File: config.mk
export PLATFORM = ihp-sg13g2
export DESIGN_NAME = fire_sensor_conditioner
export DESIGN_NICKNAME = d
export VERILOG_FILES = /design/src/rtl/fire_sensor_conditioner.sv
export SDC_FILE = /design/constraint.sdc
export NUM_CORES = 1
export LEC_CHECK = 0
export BUFFER_PORTS_ARGS = -buffer_cell sg13g2_buf_1
export CAP_MARGIN = 20
export CORE_AREA = 18 18 81 84
export DETAILED_ROUTE_END_ITERATION = 10
export DIE_AREA = 0 0 99 102
export GPL_ROUTABILITY_DRIVEN = 0
export PLACE_DENSITY = 0.65
export SLEW_MARGIN = 20
export SYNTH_ARGS = -nofsm -noshare
export SYNTH_HDL_FRONTEND = slang
export SYNTH_SLANG_ARGS = --single-unit
File: constraint.sdc
create_clock -name clk -period 1.4 [get_ports clk]
set_input_delay 0.28 -clock clk [delete_from_list [all_inputs] [get_ports clk]]
set_output_delay 0.28 -clock clk [all_outputs]
set_load 0.02 [all_outputs]
File: src/rtl/fire_sensor_conditioner.sv
// Conditions the active-low fire sensor line: synchronise, debounce, latch confirmed
// fires until the line is clear and acknowledged; counts fire events (saturating).
module fire_sensor_conditioner #(
    parameter int unsigned DEBOUNCE_CYCLES = 16,
    parameter int unsigned CLEAR_CYCLES    = 32,
    parameter int unsigned CNT_W           = 8
) (
    input  logic             clk,
    input  logic             rst,
    input  logic             fire_raw,
    input  logic             ack,
    output logic             fire_out,
    output logic             alarm,
    output logic [CNT_W-1:0] fire_count,
    output logic [1:0]       state_dbg
);

    localparam int unsigned MAX_CYC = (DEBOUNCE_CYCLES > CLEAR_CYCLES) ? DEBOUNCE_CYCLES : CLEAR_CYCLES;
    localparam int unsigned CW      = $clog2(MAX_CYC + 1);

    localparam logic [CW-1:0] DEB_LAST = CW'(DEBOUNCE_CYCLES - 1);
    localparam logic [CW-1:0] CLR_LAST = CW'(CLEAR_CYCLES - 1);
    localparam logic [CW-1:0] CLR_FULL = CW'(CLEAR_CYCLES);

    typedef enum logic [1:0] {
        ST_STARTUP = 2'd0,
        ST_NORMAL  = 2'd1,
        ST_FIRE    = 2'd2,
        ST_UNUSED  = 2'd3
    } state_t;

    logic             sync1_q, sync2_q;
    state_t           state_q, state_d;
    logic [CW-1:0]    cnt_q, cnt_d;
    logic [CNT_W-1:0] count_q, count_d;
    logic             fire_out_q, alarm_q;
    logic             s;

    assign s = sync2_q;

    // Next-state, run counter and event counter
    always_comb begin
        state_d = state_q;
        cnt_d   = cnt_q;
        count_d = count_q;
        case (state_q)
            ST_STARTUP: begin
                if (s) begin
                    if (cnt_q == CLR_LAST) begin
                        state_d = ST_NORMAL;
                        cnt_d   = '0;
                    end else begin
                        cnt_d = cnt_q + CW'(1);
                    end
                end else begin
                    cnt_d = '0;
                end
            end
            ST_NORMAL: begin
                if (!s) begin
                    if (cnt_q == DEB_LAST) begin
                        state_d = ST_FIRE;
                        cnt_d   = '0;
                        if (count_q != '1) begin
                            count_d = count_q + CNT_W'(1);
                        end
                    end else begin
                        cnt_d = cnt_q + CW'(1);
                    end
                end else begin
                    cnt_d = '0;
                end
            end
            ST_FIRE: begin
                if (s) begin
                    if (ack && (cnt_q == CLR_FULL)) begin
                        state_d = ST_NORMAL;
                        cnt_d   = '0;
                    end else if (cnt_q != CLR_FULL) begin
                        cnt_d = cnt_q + CW'(1);
                    end
                end else begin
                    cnt_d = '0;
                end
            end
            default: begin
                state_d = ST_STARTUP;
                cnt_d   = '0;
            end
        endcase
    end

    // Sync flops reset to 0 so an unknown line reads as fire
    always_ff @(posedge clk or posedge rst) begin
        if (rst) begin
            sync1_q    <= 1'b0;
            sync2_q    <= 1'b0;
            state_q    <= ST_STARTUP;
            cnt_q      <= '0;
            count_q    <= '0;
            fire_out_q <= 1'b0;
            alarm_q    <= 1'b0;
        end else begin
            sync1_q    <= fire_raw;
            sync2_q    <= sync1_q;
            state_q    <= state_d;
            cnt_q      <= cnt_d;
            count_q    <= count_d;
            fire_out_q <= (state_d == ST_NORMAL);
            alarm_q    <= (state_d == ST_FIRE);
        end
    end

    assign fire_out   = fire_out_q;
    assign alarm      = alarm_q;
    assign fire_count = count_q;
    assign state_dbg  = state_q;

endmodule

Word level (Yosys, flattened, before mapping)
Cells that the tools add are included.

storage, ports and cells
  register bits = 20
  bits of input ports = 4
  output and inout port bits = 12

operators by class
  add/sub/neg operators = 2
  equal/unequal tests = 10
  multiplexer cells = 15
  bitwise operators = 1
  reductions and logical operators = 3

operators with widths
  operator               count
  $mux W6                7
  $pmux W6 S3            1
  $mux W2                6
  $add A8 B1 Y8 const B  1
  $ne A8 B8 Y1 const B   1
  $add A6 B1 Y6 const B  1
  $eq A6 B4 Y1 const B   1
  $eq A6 B5 Y1 const B   1
  $eq A6 B6 Y1 const B   1
  $ne A6 B6 Y1 const B   1
  $pmux W2 S3            1
  $eq A2 B1 Y1 const B   2
  $eq A2 B2 Y1 const B   2
  $ne A4 B4 Y1 const B   1
  $reduce_and A4 Y1      1
  $logic_not A2 Y1       1
  $logic_and A1 B1 Y1    1
  $not A1 Y1             1

Logic depth before layout (Yosys ltp)
Gate-level depths: netlist (run 1).

  depth in word-level cells = 6
  depth in mapped cells = 5

Worst setup path before layout (run 1)
Ideal clock, no wire load.

  path kind = flip-flop to flip-flop
  start point = register state_q[0], in the netlist state_dbg[0]
  end point = register count_q[6], in the netlist fire_count[6]
  library setup time = 122 ps
  data arrival time = 998 ps
  data required time = 1,278 ps
  slack = 279 ps
  stages on the path, launching flop included = 5
  buffers on the path = 0
  period minus slack after synthesis = 1,121 ps
  cells stage by stage = dfrbpq_1 -> nor2b_2 -> nand4_1 -> nor4_1 -> mux2_1

between the ends
  cells in the longest elaborated chain, start to end = 2

RTL lines
  element                      RTL line  text
  from (decl)                  33        state_t state_q, state_d;
  from (signal assigned)       106       state_q <= state_d;
  $eq A2 B1 Y1                 46        case (state_q)
  $reduce_and A4 Y1 (no line)  n/a
  to (signal assigned)         108       count_q <= count_d;
  to (decl)                    35        logic [CNT_W-1:0] count_q, count_d;

No other way between the ends.
A chain may end at the register's enable or synchronous reset.

Final worst setup path (run 1)
  start point = register cnt_q[3]
  end point = register count_q[5], in the netlist fire_count[5]

between the ends
  cells in the longest elaborated chain, start to end = 2

RTL lines
  element                      RTL line  text
  from (decl)                  34        logic [CW-1:0] cnt_q, cnt_d;
  from (signal assigned)       107       cnt_q <= cnt_d;
  $eq A6 B4 Y1                 61        if (cnt_q == DEB_LAST) begin
  $reduce_and A4 Y1 (no line)  n/a

No other way between the ends.

==> results of run 1 <==
## cell usage in the layout, fill, tap and decap left out, types with 5 or more instances in the layout
master | synthesis | final
nor2_1 | 10 | 10
nand2_1 | 8 | 8
inv_1 | 5 | 7
buf_2 | 0 | 5
buf_1 | 2 | 18
mux2_1 | 6 | 6
dfrbpq_1 | 18 | 18
## final cells by class
| cell class | count | area (µm²) | area share |
|---|---|---|---|
| multi-input combinational | 71 | 740 | 0.400 |
| timing repair buffer | 19 | 145 | 0.0784 |
| clock inverter | 2 | 10.9 | 0.00588 |
| clock buffer | 5 | 45.4 | 0.0245 |
| inverter | 5 | 27.2 | 0.0147 |
| sequential | 18 | 882 | 0.476 |
## worst min path at each step
stage,slack (ns),to,from
floorplan,0.18,s,sync1_q
global placement,0.19,s,sync1_q
detailed placement,0.19,s,sync1_q
CTS,0.16,sync1_q,fire_raw
global route,0.15,sync1_q,fire_raw
finish,0.17,sync1_q,fire_raw
## sequential cells by signal, summed over array words and instances, names as in the netlist
signal,flops
alarm,1
fire_count,8
sync1_q,1
state_dbg,1
cnt_q,6
s,1
## cells by family after synthesis
logic type / count (synthesis) / share of synthesized area
AOI/OAI and AO/OA: 12 / 0.0709
xor gates and xnor gates: 5 / 0.0430
buffers and inverters: 8 / 0.0387
DFF: 18 / 0.523
muxes: 6 / 0.0645
and+or+nand+nor: 48 / 0.260
## layer usage
metal | track usage | routed length, µm
Metal2 | 0.102 | 1380
Metal3 | 0.0658 | 1210
Metal4 | 0 | 99
Metal5 | 0 | 0
## power groups by stage
| stage | Combinational [mW] | Clock [mW] | Sequential (mW) |
|---|---|---|---|
| after global placement | 0.0248 | 0 | 0.717 |
| after CTS | 0.0253 | 0.194 | 0.706 |
| after floorplan | 0.0179 | 0 | 0.716 |
| after detailed placement | 0.0249 | 0 | 0.717 |
| after global routing | 0.0289 | 0.218 | 0.705 |
| final | 0.0251 | 0.189 | 0.706 |
==> results.cfg, run 1 <==
[die]
die_w_um = 99
core_um2 = 4010
die_h_um = 102
io_pins = 16
initial_core_util = 0.421
n_tap_cell = 0
rows = 17
dieArea_um2 = 10100

[power_and_ir_drop]
sw_frac_of_total = 0.148
vdd_ir_drop_max_v = 0.00535
p_total_mw = 0.920
p_leak_nw = 139
combPwrFrac = 0.027
switchingPower_mw = 0.136
p_seq_frac = 0.767
power_density_nw_per_um2 = 497
p_int_mw = 0.784
clkPwrFrac = 0.205

[logic_synthesis]
ys_ff_latch = 18
synth.largest_area_cell = dfrbpq_1
syn_area_um2 = 1690
syn_inst = 97
synth_common_cells = dfrbpq_1 (18), nor2_1 (10), nand2_1 (8), mux2_1 (6), inv_1 (5)
yosysMostFrequentCell = dfrbpq_1
yosys_most_used_dff = dfrbpq_1
ys_seq_area_frac = 0.523
synth_top_area_frac = 0.523
yosysUniqueCellTypes = 27
syn-num-nets = 101
yosysWarnings = 1
syn_avg_cell_area_um2 = 17.4
synth.area.top_cells = dfrbpq_1 (52%), mux2_1 (6.5%), nor2_1 (4.3%), nand2_1 (3.4%), xnor2_1 (2.6%)

[clock_network]
cts_tree = built
ctsHoldBuffers = 0
clock_latency_ns = 0.19
ctsResizeCount = 0
cts_root_buf = buf_2
clk_pin_slew_ns = 0.06
numCtsBuffers = 5
postCtsSetupBuffers = 0
clock-sinks = 18
cts_buffer_depth = 2
h-tree-depth = 2

[sta]
clock_skew_ns = 0.00715
tns_ns = 0
rsz0062_at_grt = no
tightest_slew_ns = 0.207
hold_slack_ns = 0.168
period_share = 0.881
slew_headroom = 0.918
max_freq_ghz = 0.811
drv_fanout = 0
slew_violations = 0
postLayoutSetupSlackWorst_ns = 0.167
timing.final.crit_period_ns = 1.23
hold_viol = 0
setup_violations = 0

[hold_path]
min_path_type = in -> reg
min_path_cells = 1

[setup_path]
crit_chain = nor2b_1, nand4_1, buf_4, nor3_1, mux2_1
timing.rr.start = cnt_q[3]
crit_buf_inv = 1
crit_fanout = 5
critPathCapture = fire_count[5]
cp-startpoint = cnt_q[3]
end_kind = flip-flop
crit_slowest_cell = dfrbpq_1
r2r_slack_ns = 0.17
path_class = reg -> reg
worstPathRequired_ns = 1.47
setup.worst_path.start_class = flip-flop
rr_endpoint = fire_count[5]
cp.arrival_ns = 1.30
crit_family = simple AND/OR/NAND/NOR gates
crit_cells = 5
reg2regPathDepth = 5
max_stage_delay_ns = 0.24

[detailed_routing]
vias = 739
drt-total-wl_mm = 2.69
route.detailed.drc = 0
ant_nets = 0
drt_iter0_drc = 50
wl_per_cell_um = 22.4
vias_per_cell = 6.16
dr.pass1.iters = 4

[placement]
dp_cells = 112
dp_hpwl_mm = 1.97
port-buffer-count = 15
pre_cts_slack_ns = 0.141
placed_area_um2 = 1780

[grt]
grt_pass1_vias = 762
grt_pass1_wl_mm = 4.46
grt_usage = 0.0412
grt_overflow_total = 0
antenna_found_initial = 0
grt_max_degree = 9

[run_status]
status = completed

[final_layout]
num_antenna_cells = 0
drive_gt1_frac = 0.0583
nNetsFinal = 124
final_core_util = 0.462
final_area_um2 = 1850
area_growth_pct = 9.68
instances_no_fill = 120
num-fill-cells = 249

[flow_run]
cap_viol_max_count = 0
(Power assumes the default switching activity.)
==> inputs of run 2 (changes only) <==
--- a/config.mk
+++ b/config.mk
@@ -7,11 +7,12 @@
 export LEC_CHECK = 0
 export BUFFER_PORTS_ARGS = -buffer_cell sg13g2_buf_1
 export CAP_MARGIN = 20
-export CORE_AREA = 18 18 81 84
+export CELL_PAD_IN_SITES_DETAIL_PLACEMENT = 0
+export CELL_PAD_IN_SITES_GLOBAL_PLACEMENT = 2
+export CORE_UTILIZATION = 37
 export DETAILED_ROUTE_END_ITERATION = 10
-export DIE_AREA = 0 0 99 102
 export GPL_ROUTABILITY_DRIVEN = 0
-export PLACE_DENSITY = 0.65
+export PLACE_DENSITY_LB_ADDON = 0.1
 export SLEW_MARGIN = 20
 export SYNTH_ARGS = -nofsm -noshare
 export SYNTH_HDL_FRONTEND = slang
==> run 2 against run 1 <==
Via count fell by 6.9%. Register-to-register slack about the same. Utilization is 3.6 points lower. Non-clock buffer count down 1. Die area rose by 4.1%. Final cell count shrank 0.83%. Sequential cell count unchanged.
==> results.cfg, run 2 (synthesis gave the netlist of run 1 again) <==
[flow_run]
cap_viol_max_count = 0

[detailed_routing]
wl_per_cell_um = 21.1
drt-total-wl_mm = 2.52
drt_iter0_drc = 55
vias = 688
dr.pass1.iters = 3
vias_per_cell = 5.78
ant_nets = 0
route.detailed.drc = 0

[final_layout]
instances_no_fill = 119
layout_commonest_cell = dfrbpq_1
layout_common_cells = dfrbpq_1 (18), buf_1 (17), nor2_1 (10)
area_growth_pct = 8.92
num_antenna_cells = 0
largest_reg_flops = 8
nNetsFinal = 123
drive_gt1_frac = 0.0588

[setup_path]
cp.arrival_ns = 1.30
crit_fanout = 5
end_kind = flip-flop
timing.rr.start = cnt_q[3]
rr_endpoint = fire_count[6]
worstPathRequired_ns = 1.48
setup.worst_path.start_class = flip-flop
path_class = reg -> reg
cp-startpoint = cnt_q[3]
critPathCapture = fire_count[6]
r2r_slack_ns = 0.18
reg2regPathDepth = 4

[die]
die_w_um = 103
initial_core_util = 0.391
rows = 17
core_um2 = 4320
dieArea_um2 = 10500
die_h_um = 103
n_tap_cell = 0
io_pins = 16

[hold_path]
min_path_type = in -> reg

[clock_network]
ctsHoldBuffers = 0
numCtsBuffers = 5
clock-sinks = 18
h-tree-depth = 2
clock_latency_ns = 0.19
ctsResizeCount = 0
postCtsSetupBuffers = 0
clk_pin_slew_ns = 0.06
cts_buffer_depth = 2
cts_tree = built
cts_root_buf = buf_2

[power_and_ir_drop]
power_density_nw_per_um2 = 502
p_leak_nw = 157
vdd_ir_drop_max_v = 0.00236

[sta]
clock_skew_ns = 0.00926
timing.final.crit_period_ns = 1.22
drv_fanout = 0
slew_violations = 0
max_freq_ghz = 0.817
tns_ns = 0
tightest_slew_ns = 0.222
slew_headroom = 0.911
rsz0062_at_grt = no
postLayoutSetupSlackWorst_ns = 0.176
setup_violations = 0
hold_viol = 0
hold_slack_ns = 0.172
period_share = 0.874

[run_status]
status = completed

[grt]
grt_pass1_vias = 744
grt_overflow_total = 0
antenna_found_initial = 0
grt_max_degree = 9
grt_usage = 0.0393
grt_pass1_wl_mm = 4.36

[placement]
port-buffer-count = 15
dp_cells = 112
dp_hpwl_mm = 1.92
pre_cts_slack_ns = 0.198
==> run 2: worst min path at each step <==
stage	start	to	slack [ns]	depth (start not counted)
2_1_floorplan	sync1_q	s	0.18	0
3_3_place_gp	sync1_q	s	0.18	0
3_5_place_dp	sync1_q	s	0.19	0
4_1_cts	fire_raw	sync1_q	0.16	1
5_1_grt	fire_raw	sync1_q	0.15	1
6_report	fire_raw	sync1_q	0.17	1
==> run 2: area by class of cell <==
cell class,count,area [µm²]
clock buffers,5,45.4
clock inverters,2,10.9
fillers,285,2480
inverters,5,27.2
multi-input cells,71,740
flip-flops and latches,18,882
repair buffers,18,132
==> run 2: worst max-delay path: stages (launching register included) <==
cell	delay, ns
dfrbpq_1	0.25
nor2b_1	0.20
nand4_1	0.26
nor4_1	0.22
mux2_1	0.19
==> run 2: metrics by stage <==
step                power [mW]  cell area (µm²)  utilization
global route             0.957             1840        0.426
finish                   0.922             1840        0.426
global placement         0.743             1780        0.413
CTS                      0.930             1840        0.426
detailed placement       0.743             1780        0.413
floorplan                0.734             1690            -
==> run 2: per-layer routing <==
metal | wire length (µm) | vias to the layer above | share of wire | track usage
Metal4 | 14 | 0 | 0.0056 | 0
Metal2 | 1270 | 296 | 0.50 | 0.0951
Metal1 | - | 390 | - | -
Metal5 | 0 | - | 0 | 0
Metal3 | 1230 | 2 | 0.49 | 0.0658
==> run 2: power by group <==
part	total, mW	internal [mW]	switching, mW
Clock	0.191	0.0753	0.116
Combinational	0.0246	0.0100	0.0146
Sequential	0.706	0.699	0.00674
